[config.mk]
export PLATFORM = ihp-sg13g2
export DESIGN_NAME = fetch_stage
export DESIGN_NICKNAME = d
export VERILOG_FILES = /design/src/rtl/fetch_stage.sv
export SDC_FILE = /design/constraint.sdc
export NUM_CORES = 1
export LEC_CHECK = 0
export BUFFER_PORTS_ARGS = -buffer_cell sg13g2_buf_2
export CORE_MARGIN = 17
export CORE_UTILIZATION = 55
export CTS_CLUSTER_SIZE = 4
export DETAILED_ROUTE_END_ITERATION = 10
export GPL_ROUTABILITY_DRIVEN = 0
export PLACE_DENSITY = 0.83
export REMOVE_ABC_BUFFERS = 1
export SETUP_SLACK_MARGIN = 0.15
export SYNTH_ARGS = -nofsm -noshare
export SYNTH_HDL_FRONTEND = slang
export SYNTH_SLANG_ARGS = --single-unit
[constraint.sdc]
create_clock -name clk -period 2.18 [get_ports clk]
set_input_delay 0.109 -clock clk [delete_from_list [all_inputs] [get_ports clk]]
set_output_delay 0.109 -clock clk [all_outputs]
set_load 0.02 [all_outputs]
[src/rtl/fetch_stage.sv]
// Instruction fetch stage: fetch PC, single-outstanding imem handshake, IF/ID register.
// Optional direct-mapped BTB enabled with `define FETCH_BTB_EN.
module fetch_stage #(
  parameter logic [31:0] RESET_PC    = 32'h0000_0000,
  parameter int unsigned BTB_ENTRIES = 16
) (
  input  logic        clk,
  input  logic        rst_n,
  input  logic        stallF,
  input  logic        stallD,
  input  logic        redirect_valid,
  input  logic [31:0] redirect_pc,
  output logic        imem_req,
  output logic [31:0] imem_addr,
  input  logic        imem_gnt,
  input  logic        imem_rvalid,
  input  logic [31:0] imem_rdata,
  output logic [31:0] instrD,
  output logic [31:0] pcD,
  output logic [31:0] pcplus4D,
  output logic        validD,
  output logic        speculativeD,
  input  logic        btb_upd_valid,
  input  logic [31:0] btb_upd_pc,
  input  logic [31:0] btb_upd_target,
  input  logic        btb_upd_taken
);

  localparam logic [31:0] NOP_INSTR = 32'h0000_0013;

  typedef enum logic [2:0] {IDLE, REQ, WAIT, HOLD, DROP} state_t;

  state_t      state;
  logic [31:0] pc_f;
  logic [31:0] req_pc;
  logic        spec_pending;
  logic [31:0] skid_instr;
  logic [31:0] skid_pc;
  logic        skid_spec;

  logic        fire;
  logic [31:0] redir_pc;
  logic        btb_hit;
  logic [31:0] btb_target;
  logic [31:0] next_pc;

  assign imem_req  = (state == REQ) && !stallF;
  assign imem_addr = pc_f;
  assign fire      = imem_req && imem_gnt;
  assign redir_pc  = {redirect_pc[31:2], 2'b00};
  assign next_pc   = btb_hit ? btb_target : pc_f + 32'd4;

`ifdef FETCH_BTB_EN
  localparam int unsigned IDX_W = $clog2(BTB_ENTRIES);
  localparam int unsigned TAG_W = 30 - IDX_W;

  logic [BTB_ENTRIES-1:0] btb_valid;
  logic [TAG_W-1:0]       btb_tag [BTB_ENTRIES];
  logic [29:0]            btb_tgt [BTB_ENTRIES];

  logic [IDX_W-1:0] lk_idx;
  logic [TAG_W-1:0] lk_tag;
  logic [IDX_W-1:0] up_idx;
  logic [TAG_W-1:0] up_tag;
  logic             unused_btb;

  assign lk_idx     = pc_f[2 +: IDX_W];
  assign lk_tag     = pc_f[31 -: TAG_W];
  assign up_idx     = btb_upd_pc[2 +: IDX_W];
  assign up_tag     = btb_upd_pc[31 -: TAG_W];
  assign btb_hit    = btb_valid[lk_idx] && (btb_tag[lk_idx] == lk_tag);
  assign btb_target = {btb_tgt[lk_idx], 2'b00};
  assign unused_btb = ^{btb_upd_pc[1:0], btb_upd_target[1:0], redirect_pc[1:0]};

  // Valid bits: install on taken, invalidate only when the tag matches.
  always_ff @(posedge clk or negedge rst_n) begin
    if (!rst_n) begin
      btb_valid <= '0;
    end else if (btb_upd_valid) begin
      if (btb_upd_taken) begin
        btb_valid[up_idx] <= 1'b1;
      end else if (btb_tag[up_idx] == up_tag) begin
        btb_valid[up_idx] <= 1'b0;
      end
    end
  end

  always_ff @(posedge clk) begin
    if (btb_upd_valid && btb_upd_taken) begin
      btb_tag[up_idx] <= up_tag;
      btb_tgt[up_idx] <= btb_upd_target[31:2];
    end
  end
`else
  logic unused_btb;

  assign btb_hit    = 1'b0;
  assign btb_target = 32'h0000_0000;
  assign unused_btb = ^{btb_upd_valid, btb_upd_pc, btb_upd_target, btb_upd_taken,
                        redirect_pc[1:0]};
`endif

  // Fetch FSM, fetch PC, skid buffer and IF/ID register.
  always_ff @(posedge clk or negedge rst_n) begin
    if (!rst_n) begin
      state        <= IDLE;
      pc_f         <= RESET_PC;
      req_pc       <= RESET_PC;
      spec_pending <= 1'b0;
      skid_instr   <= NOP_INSTR;
      skid_pc      <= 32'h0000_0000;
      skid_spec    <= 1'b0;
      instrD       <= NOP_INSTR;
      pcD          <= 32'h0000_0000;
      pcplus4D     <= 32'h0000_0004;
      validD       <= 1'b0;
      speculativeD <= 1'b0;
    end else begin
      case (state)
        IDLE: state <= REQ;
        REQ: begin
          if (fire) begin
            state        <= redirect_valid ? DROP : WAIT;
            req_pc       <= pc_f;
            spec_pending <= btb_hit;
            pc_f         <= next_pc;
          end
        end
        WAIT: begin
          if (redirect_valid) begin
            state <= imem_rvalid ? REQ : DROP;
          end else if (imem_rvalid) begin
            state <= stallD ? HOLD : REQ;
            if (stallD) begin
              skid_instr <= imem_rdata;
              skid_pc    <= req_pc;
              skid_spec  <= spec_pending;
            end
          end
        end
        HOLD: begin
          if (redirect_valid || !stallD) state <= REQ;
        end
        DROP: begin
          if (imem_rvalid) state <= REQ;
        end
        default: state <= IDLE;
      endcase

      if (redirect_valid) pc_f <= redir_pc;

      // Redirect always bubbles IF/ID; otherwise stallD freezes it.
      if (redirect_valid) begin
        validD       <= 1'b0;
        instrD       <= NOP_INSTR;
        speculativeD <= 1'b0;
      end else if (!stallD) begin
        if (state == WAIT && imem_rvalid) begin
          validD       <= 1'b1;
          instrD       <= imem_rdata;
          pcD          <= req_pc;
          pcplus4D     <= req_pc + 32'd4;
          speculativeD <= spec_pending;
        end else if (state == HOLD) begin
          validD       <= 1'b1;
          instrD       <= skid_instr;
          pcD          <= skid_pc;
          pcplus4D     <= skid_pc + 32'd4;
          speculativeD <= skid_spec;
        end else begin
          validD       <= 1'b0;
          instrD       <= NOP_INSTR;
          speculativeD <= 1'b0;
        end
      end
    end
  end

endmodule

==> results.sh, run 1 <==
export IMPL_run_status="complete, no violations"
export IMPL_crit_family="buffers and inverters"
export IMPL_fp_coreArea_mm2=0.0348
export IMPL_pin_slew_with_the_least_headroom_to_its_limit_ps=397
export IMPL_initial_utilization_pct=56.2
export IMPL_area_growth_syn_to_layout_pct=28.6
export IMPL_pins_over_their_fanout_limit=0
export IMPL_postSynthRegisterBits=218
export IMPL_dp_final_hpwl_um=31100
export IMPL_power_combinational_fraction_pct=12.4
export IMPL_drt_drc_violations_left=0
export IMPL_final_setup_tns_ps=0
export IMPL_die_area_mm2=0.0495
export IMPL_dp_cells=1233
export IMPL_wirelength_metal2_um=22900
export IMPL_seq_area_frac_synth_pct=54.7
export IMPL_final_setup_viol_count=0
export IMPL_critical_path_cell_chain="nand2b_2, nor2_2, buf_1, buf_1, buf_1, mux2_1, xnor2_1, o21ai_1"
export IMPL_arrival_ps=2040
export IMPL_routed_wire_length_per_instance_um=32.2
export IMPL_synth_xor_xnor_area_share_pct=3.12
export IMPL_post_cts_setup_buffers=0
export IMPL_cts_clk_slew_worst_paths_ps=20
export IMPL_path_buf_inv=3
export IMPL_shortest_clock_period_the_worst_path_allows_after_layout_ps=1850
export IMPL_power_per_cell_area_mw_per_mm2=583
export IMPL_global_route_usage_total_pct=11.7
export IMPL_layout_worst_path_cycle_share_pct=84.8
export IMPL_synth_simple_gate_area_share_pct=15.1
export IMPL_cpPeakStageDelay_ps=260
export IMPL_final_core_area_utilization_pct=72.2
export IMPL_antenna_cells=0
export IMPL_hold_ws_ps=36.3
export IMPL_seq_power_share_pct=50.0
export IMPL_ant_nets=0
export IMPL_critical_path_slowest_cell="dfrbpq_1"
export IMPL_port_buffer_count=192
export IMPL_finish_cell_count_without_fillers=1361
export IMPL_yosys_area_top_type_share_pct=54.7
export IMPL_crit_path_frequent_cell="buf_1"
export IMPL_routed_wirelength_um=43800
export IMPL_end_kind="flip-flop"
export IMPL_synth_compound_area_share_pct=9.14
export IMPL_synth_largest_area_cell="dfrbpq_1"
export IMPL_globalRouteOverflowTotal=0
export IMPL_total_leakage_power_nw=835
export IMPL_dp_worst_setup_slack_ps=374
export IMPL_finalInstanceArea_mm2=0.0251
export IMPL_power_mw=14.6
export IMPL_layout_nets=1498
export IMPL_peakVddDrop_mv=6.89
export IMPL_rsz_0062_raised_after_global_routing="no"
export IMPL_cts_root_buffer_cell="buf_8"
export IMPL_cts_tree="done"
export IMPL_std_cell_rows=49
export IMPL_die_y_um=222
export IMPL_length_of_routed_metal4_wiring_um=2620
export IMPL_drt_vias_per_instance=6.64
export IMPL_synth_avg_cell_area_um2=19.4
export IMPL_int_power_mw=11.6
export IMPL_critPathMaxFanout=8
export IMPL_skew_ps=8.52
export IMPL_first_iteration_detailed_routing_drc_count=544
export IMPL_die_width_um=222
export IMPL_setup_slack_ps=332
export IMPL_ys_top_cells_by_area="dfrbpq_1, mux2_1, nand2_1"
export IMPL_timing_max_transition_violations_final=0
export IMPL_final_hold_violation_count=0
export IMPL_clk_latency_ps=320
export IMPL_fraction_of_power_spent_switching_nets_pct=20.9
export IMPL_max_clock_path_buffers=3
export IMPL_synth_yosys_warnings=1
export IMPL_post_synth_mux_area_share_pct=12.6
export IMPL_pin_count_of_the_biggest_net_entering_global_routing=9
export IMPL_distinct_cell_type_count_of_the_synthesized_netlist=38
export IMPL_clock_sinks=218
export IMPL_power_share_of_the_clock_group_pct=37.6
export IMPL_power_switching_mw=3.05
export IMPL_routed_via_count=9032
export IMPL_hold_path_class="in -> async"
export IMPL_htreeDepth=3
export IMPL_netlist_instances=1006
export IMPL_number_of_cts_inserted_buffers=64
export IMPL_netlist_area_mm2=0.0195
export IMPL_maxSlewHeadroom_pct=84.2
export IMPL_detailed_place_area_mm2=0.0213
export IMPL_max_freq_mhz=541
export IMPL_required_time_of_the_critical_path_ps=2370
export IMPL_drive_above_1_share_pct=20.4
export IMPL_num_tap_cells=0
export IMPL_timing_setup_critical_path_class="reg -> reg"
export IMPL_grt_first_pass_wirelength_um=67000
export IMPL_metal3WireLength_um=18200
export IMPL_via_count_of_the_first_global_routing_pass=9300
export IMPL_antenna_found_initial=0
export IMPL_synth_comb_area_leader="simple AND/OR/NAND/NOR gates"
export IMPL_first_pass_iters=5
export IMPL_io_pins=268
export IMPL_cap_viol_max_count=0
export IMPL_worstSetupStartpointType="flip-flop"
==> power groups by stage <==
stage	clock, mW	sequential, mW	combinational, mW
6_report	5.50	7.31	1.82
4_1_cts	5.51	7.29	1.81
3_5_place_dp	0	7.31	1.72
3_3_place_gp	0	7.28	1.67
5_1_grt	5.69	7.41	1.98
2_1_floorplan	0	7.28	0.898
==> Yosys cell counts (all sizes together) <==
cell type	number
and2	22
inv	21
tielo	1
a221oi	33
and3	12
nand3	40
nand4	18
nand2b	8
or3	3
nor4	5
nand2	91
nor2b	35
buf	98
o21ai	69
a22oi	12
or2	5
nor2	25
a21oi	46
xnor2	18
dfrbpq	218
or4	4
xor2	24
a21o	10
and4	14
nor3	38
mux2	136
==> placed cells by master (no fill, tap or decap), types with 21 or more instances in the layout <==
master / synthesis / routed
dfrbpq_1: 218 / 218
o21ai_1: 69 / 69
nor3_1: 37 / 37
nand2_1: 91 / 91
mux2_1: 136 / 136
buf_2: 23 / 199
and2_1: 22 / 22
buf_16: 1 / 56
xor2_1: 24 / 24
dlygate4sd3_1: 0 / 62
nor2_1: 24 / 24
nand3_1: 40 / 40
a21oi_1: 45 / 45
nor2b_1: 33 / 33
inv_1: 21 / 21
buf_1: 65 / 120
a221oi_1: 33 / 33
==> flip-flops by register name (all words and copies together) (netlist names) <==
register    cells
imem_addr      30
instrD         32
pcD            30
pcplus4D       30
req_pc         30
skid_instr     32
skid_pc        30
state           3
validD          1
==> layout make-up <==
cell class | count | area (µm²)
Inverter | 21 | 114
Multi-Input combinational cell | 668 | 7810
Fill cell | 1397 | 9660
Tie cell | 7 | 50.8
Clock buffer | 65 | 2750
Clock inverter | 1 | 7.26
Sequential cell | 218 | 10700
Timing Repair Buffer | 381 | 3690
==> worst paths after layout <==
path,from,to,slack [ps],cells past startpoint
setup reg to reg,state[1],pcplus4D[8],330,8
max in group asynchronous,rst_n,skid_instr[16],1280,4
hold reg to reg,pcD[18],pcD[18],280,2
setup / recovery,state[1],pcplus4D[8],330,8
hold / removal,rst_n,req_pc[11],40,1
min in group clk,imem_rvalid,state[0],40,3
==> routing by layer <==
layer | GRT usage [%] | vias to the layer above | part of all wire (%)
Metal5 | 0.0213 | - | 0.062
Metal3 | 17.2 | 375 | 42
Metal4 | 0.567 | 2 | 6.0
Metal1 | - | 4451 | -
Metal2 | 30.4 | 4204 | 52
==> cells by family after synthesis <==
kind of cell,Yosys count
AND/OR/NAND/NOR,320
flip-flops,218
AO/OA/AOI/OAI,170
multiplexers,136
buffers and inverters,119
XOR/XNOR,42
other,1
==> timing repair <==
action | 4_1_cts | 5_1_grt
resized for setup | 0 | 0
hold buffers | 62 | 0
endpoints found under the hold margin | 62 | 0
Note: power is estimated with default switching activity, not from simulation.
==> inputs of run 2 (changes only) <==
- CORE_UTILIZATION: 55 -> 49
- PLACE_DENSITY: 0.83 -> 0.78
- clock period: 2.18 -> 1.7 ns (I/O delays scaled with it)
==> run 2 against run 1 <==
Total power up 29%. Die area up 10%. Setup slack worse by 130 ps. Design area up 2.1%. Via count down 1.1%. Combinational power up 38%. Critical path depth down 1. Critical path type unchanged. Highest routed layer is now Metal4.
==> results.sh, run 2 (synthesized netlist as in run 1, its figures left out) <==
export IMPL_run_status="complete, no violations"
export IMPL_routed_wire_length_per_instance_um=31.0
export IMPL_maxSlewHeadroom_pct=89.6
export IMPL_drt_vias_per_instance=6.34
export IMPL_grt_busiest_layer="Metal2"
export IMPL_first_iteration_detailed_routing_drc_count=584
export IMPL_pins_over_their_fanout_limit=0
export IMPL_num_tap_cells=0
export IMPL_final_core_area_utilization_pct=65.5
export IMPL_first_pass_iters=5
export IMPL_grt_first_pass_wirelength_um=66700
export IMPL_cts_clk_slew_worst_paths_ps=20
export IMPL_skew_ps=9.80
export IMPL_finalInstanceArea_mm2=0.0256
export IMPL_peakVddDrop_mv=14.5
export IMPL_number_of_cts_inserted_buffers=64
export IMPL_area_growth_syn_to_layout_pct=31.3
export IMPL_dp_final_hpwl_um=31600
export IMPL_cts_root_buffer_cell="buf_8"
export IMPL_arrival_ps=1690
export IMPL_die_area_mm2=0.0546
export IMPL_shortest_clock_period_the_worst_path_allows_after_layout_ps=1500
export IMPL_hold_ws_ps=43.2
export IMPL_fillerInstances=1771
export IMPL_timing_max_transition_violations_final=0
export IMPL_timing_setup_critical_path_class="reg -> reg"
export IMPL_pin_slew_with_the_least_headroom_to_its_limit_ps=262
export IMPL_initial_utilization_pct=49.9
export IMPL_required_time_of_the_critical_path_ps=1890
export IMPL_power_switching_mw=3.92
export IMPL_global_route_usage_total_pct=10.4
export IMPL_die_y_um=234
export IMPL_fp_coreArea_mm2=0.0392
export IMPL_std_cell_rows=52
export IMPL_power_per_cell_area_mw_per_mm2=735
export IMPL_rsz_0062_raised_after_global_routing="yes"
export IMPL_drt_drc_violations_left=0
export IMPL_power_share_of_the_clock_group_pct=37.5
export IMPL_final_setup_viol_count=0
export IMPL_die_width_um=234
export IMPL_hold_path_class="in -> async"
export IMPL_cap_viol_max_count=0
export IMPL_biggestRegsByFlops="instrD (32), skid_instr (32)"
export IMPL_layout_worst_path_cycle_share_pct=88.2
export IMPL_htreeDepth=3
export IMPL_end_kind="flip-flop"
export IMPL_max_freq_mhz=667
export IMPL_io_pins=268
export IMPL_via_count_of_the_first_global_routing_pass=9244
export IMPL_seq_power_share_pct=49.1
export IMPL_fraction_of_power_spent_switching_nets_pct=20.8
export IMPL_cts_tree="done"
export IMPL_max_clock_path_buffers=3
export IMPL_most_common_layout_cells="dfrbpq_1, buf_2, buf_1"
export IMPL_ant_nets=0
export IMPL_antenna_found_initial=0
export IMPL_worstSetupStartpointType="flip-flop"
export IMPL_clock_sinks=218
export IMPL_int_power_mw=14.9
export IMPL_layout_nets=1545
export IMPL_routed_wirelength_um=43700
export IMPL_clk_latency_ps=320
export IMPL_grtUsagemetal3_pct=16.1
export IMPL_drive_above_1_share_pct=22.4
export IMPL_globalRouteOverflowTotal=0
export IMPL_routed_via_count=8933
export IMPL_detailed_place_area_mm2=0.0216
export IMPL_pin_count_of_the_biggest_net_entering_global_routing=9
export IMPL_total_leakage_power_nw=1080
export IMPL_final_hold_violation_count=0
export IMPL_power_combinational_fraction_pct=13.4
export IMPL_grtUsagemetal2_pct=26.3
export IMPL_port_buffer_count=192
export IMPL_critPathMaxFanout=8
export IMPL_gr_layer_usage_metal4_pct=0.287
export IMPL_antenna_cells=0
==> run 2: power by group through the flow <==
stage / clock network (mW) / logic, mW / registers [mW]
2_1_floorplan: 0 / 1.15 / 9.34
3_3_place_gp: 0 / 2.32 / 9.23
3_5_place_dp: 0 / 2.37 / 9.27
4_1_cts: 7.11 / 2.48 / 9.24
5_1_grt: 7.31 / 2.73 / 9.37
6_report: 7.06 / 2.52 / 9.25
==> run 2: path summary, 6_finish.rpt <==
| kind | start | to | slack [ps] | cells past startpoint |
|---|---|---|---|---|
| hold / removal | rst_n | imem_addr[29] | 40 | 1 |
| max in group asynchronous | rst_n | instrD[22] | 980 | 4 |
| hold reg to reg | pcplus4D[14] | pcplus4D[14] | 280 | 2 |
| setup / recovery | imem_addr[15] | imem_addr[27] | 200 | 7 |
| min in group clk | imem_rvalid | state[0] | 50 | 3 |
| setup reg to reg | imem_addr[15] | imem_addr[27] | 200 | 7 |
==> run 2: per-stage QoR <==
| stage | power (mW) | worst slack, ps | instances | setup TNS (ps) |
|---|---|---|---|---|
| final | 18.8 | 200 | 1408 | 0 |
| after global routing | 19.4 | 132 | 1408 | 0 |
| after CTS | 18.8 | 154 | 1394 | 0 |
| after detailed placement | 11.6 | -6.30 | 1261 | -8.26 |
| after global placement | 11.5 | 16.8 | 1261 | 0 |
| after floorplan | 10.5 | -1130 | 914 | -83660 |
==> run 2: cell type report <==
type                            instances  area (µm²)  area share [%]
Sequential cell                       218       10700            41.7
Tie cell                                7        50.8           0.198
Clock buffer                           65        2750            10.7
Timing Repair Buffer                  428        4190            16.4
Inverter                               21         114           0.446
Multi-Input combinational cell        668        7830            30.6
Clock inverter                          1        7.26          0.0283
==> run 2: metal layers <==
| metal | wire length, µm | part of all wire (%) | up-vias |
|---|---|---|---|
| Metal4 | 1490 | 3.4 | 0 |
| Metal5 | 0 | 0 | - |
| Metal1 | - | - | 4521 |
| Metal2 | 23000 | 53 | 4159 |
| Metal3 | 19100 | 44 | 253 |
==> run 2: critical path: stages (launching register included) <==
cell and delay, ps:
dfrbpq_1 230, and3_2 200, and4_1 190, and4_2 230, buf_4 140, nand4_1 150
xor2_1 140, o21ai_1 90
==> run 2: timing repair <==
item	in CTS	in global routing
gates resized for setup	8	21
pin swaps	3	8
setup endpoints to repair	73	73
hold buffers	62	0
endpoints found under the hold margin	75	0
cloned	0	0
setup buffers	5	14
==> inputs of run 3 (changes only) <==
--- a/config.mk
+++ b/config.mk
@@ -14,5 +14,4 @@
 export PLACE_DENSITY = 0.78
 export REMOVE_ABC_BUFFERS = 1
-export SETUP_SLACK_MARGIN = 0.15
 export SYNTH_ARGS = -nofsm -noshare
 export SYNTH_HDL_FRONTEND = slang
==> constraint.sdc (replaced) <==
create_clock -name clk -period 1.7 [get_ports clk]
set_input_delay 0.085 -clock clk [delete_from_list [all_inputs] [get_ports clk]]
set_output_delay 0.085 -clock clk [all_outputs]
set_load 0.01 [all_outputs]
==> run 3 against run 2 <==
Die area did not move. Core utilization fell by 0.46 points. Wire length fell by 0.75%. Clock skew barely moved. Sequential share of layout area rose by 0.28 points. Count of clock-buffer cells in the layout did not move. Final cell count fell by 0.99%. Clock power barely moved. Critical path depth did not move. Largest power group unchanged.
==> results.sh, run 3 (synthesized netlist as in run 1, its figures left out) <==
export IMPL_run_status="complete, no violations"
export IMPL_hold_path_class="in -> async"
export IMPL_rsz_0062_raised_after_global_routing="yes"
export IMPL_cts_root_buffer_cell="buf_8"
export IMPL_first_iteration_detailed_routing_drc_count=565
export IMPL_dp_final_hpwl_um=31600
export IMPL_via_count_of_the_first_global_routing_pass=9219
export IMPL_grt_first_pass_wirelength_um=66500
export IMPL_path_buf_inv=1
export IMPL_timing_max_transition_violations_final=0
export IMPL_initial_utilization_pct=49.9
export IMPL_drt_vias_per_instance=6.36
export IMPL_global_route_usage_total_pct=10.4
export IMPL_final_hold_violation_count=0
export IMPL_biggestRegsByFlops="instrD (32), skid_instr (32)"
export IMPL_peakVddDrop_mv=11.5
export IMPL_required_time_of_the_critical_path_ps=1890
export IMPL_fillerInstances=1787
export IMPL_combined_flip_flop_and_latch_cell_area_mm2=0.0107
export IMPL_globalRouteOverflowTotal=0
export IMPL_cap_viol_max_count=0
export IMPL_multiInputGateArea_mm2=0.00781
export IMPL_antenna_cells=0
export IMPL_dp_worst_setup_slack_ps=-6.30
export IMPL_cpPeakStageDelay_ps=250
export IMPL_critical_path_cell_chain="and3_1, and4_1, and4_1, buf_2, nand4_1, xor2_1, o21ai_1"
export IMPL_most_common_layout_cells="dfrbpq_1, buf_2, buf_1"
export IMPL_end_kind="flip-flop"
export IMPL_io_pins=268
export IMPL_maxSlewHeadroom_pct=84.7
export IMPL_pin_slew_with_the_least_headroom_to_its_limit_ps=384
export IMPL_total_leakage_power_nw=1080
export IMPL_routed_wire_length_per_instance_um=31.1
export IMPL_dp_cells=1261
export IMPL_crit_path_frequent_cell="and4_1"
export IMPL_skew_ps=9.89
export IMPL_layout_nets=1531
export IMPL_finish_cell_count_without_fillers=1394
export IMPL_die_width_um=234
export IMPL_hold_ws_ps=42.5
export IMPL_critPathMaxFanout=8
export IMPL_drt_drc_violations_left=0
export IMPL_die_y_um=234
export IMPL_crit_family="simple AND/OR/NAND/NOR gates"
export IMPL_clk_latency_ps=320
export IMPL_die_area_mm2=0.0546
export IMPL_drive_above_1_share_pct=20.9
export IMPL_ant_nets=0
export IMPL_setup_slack_ps=105
export IMPL_layout_worst_path_cycle_share_pct=93.8
export IMPL_pins_over_their_fanout_limit=0
export IMPL_std_cell_rows=52
export IMPL_final_setup_viol_count=0
export IMPL_critical_path_slowest_cell="dfrbpq_1"
export IMPL_pin_count_of_the_biggest_net_entering_global_routing=9
export IMPL_routed_wirelength_um=43300
export IMPL_cts_tree="done"
export IMPL_detailed_place_area_mm2=0.0216
export IMPL_arrival_ps=1790
export IMPL_clock_sinks=218
export IMPL_finalInstanceArea_mm2=0.0255
export IMPL_num_tap_cells=0
export IMPL_htreeDepth=3
export IMPL_cts_clk_slew_worst_paths_ps=20
export IMPL_timing_setup_critical_path_class="reg -> reg"
export IMPL_power_per_cell_area_mw_per_mm2=732
export IMPL_port_buffer_count=192
export IMPL_number_of_cts_inserted_buffers=64
export IMPL_worstSetupStartpointType="flip-flop"
export IMPL_routed_via_count=8861
export IMPL_max_clock_path_buffers=3
export IMPL_antenna_found_initial=0
export IMPL_max_freq_mhz=627
export IMPL_fp_coreArea_mm2=0.0392
export IMPL_first_pass_iters=5
export IMPL_area_growth_syn_to_layout_pct=30.4
export IMPL_final_core_area_utilization_pct=65.0
export IMPL_final_common_cell="dfrbpq_1"
export IMPL_shortest_clock_period_the_worst_path_allows_after_layout_ps=1590
-- run 3: final cells by class --
class | instances | area share, %
clock buffers | 65 | 10.8
flip-flops and latches | 218 | 42.0
tie cells | 7 | 0.200
inverters | 21 | 0.449
multi-input cells | 668 | 30.7
repair buffers | 414 | 15.9
clock inverters | 1 | 0.0285
-- run 3: power breakdown --
part | internal, mW | switching [mW]
Combinational | 1.19 | 1.13
Clock | 5.12 | 1.94
Sequential | 8.57 | 0.669
-- run 3: layer usage --
layer	track usage [%]	wire, µm	vias up
Metal1	-	-	4488
Metal2	26.3	22700	4108
Metal3	16.1	19000	262
Metal4	0.287	1600	3
Metal5	0	10	-
-- run 3: repair_timing --
action / 4_1_cts / 5_1_grt
setup endpoints to repair: 4 / 47
setup buffers: 3 / 2
pin swaps: 1 / 2
gates resized for setup: 0 / 3
hold buffers: 62 / 0
hold endpoints to repair: 75 / 0
-- run 3: per-stage QoR --
step	setup TNS [ps]	power (mW)
after detailed placement	-8.26	11.5
after CTS	0	18.7
after global placement	0	11.4
final	0	18.6
after floorplan	-83660	10.3
after global routing	-23.8	19.2
-- run 3: path summary, 6_finish.rpt --
kind	slack, ps	to	from	cells after the start
max	110	imem_addr[27]	imem_addr[13]	7
min	40	imem_addr[29]	rst_n	1
max reg2reg	110	imem_addr[27]	imem_addr[13]	7
min reg2reg	280	pcplus4D[14]	pcplus4D[14]	2
max in group asynchronous	980	instrD[22]	rst_n	4
min in group clk	40	state[0]	imem_rvalid	3
-- run 3: worst reg2reg max path: stages, from the launching register on --
cell	delay [ps]
dfrbpq_1	250
and3_1	220
and4_1	200
and4_1	250
buf_2	170
nand4_1	170
xor2_1	140
o21ai_1	90
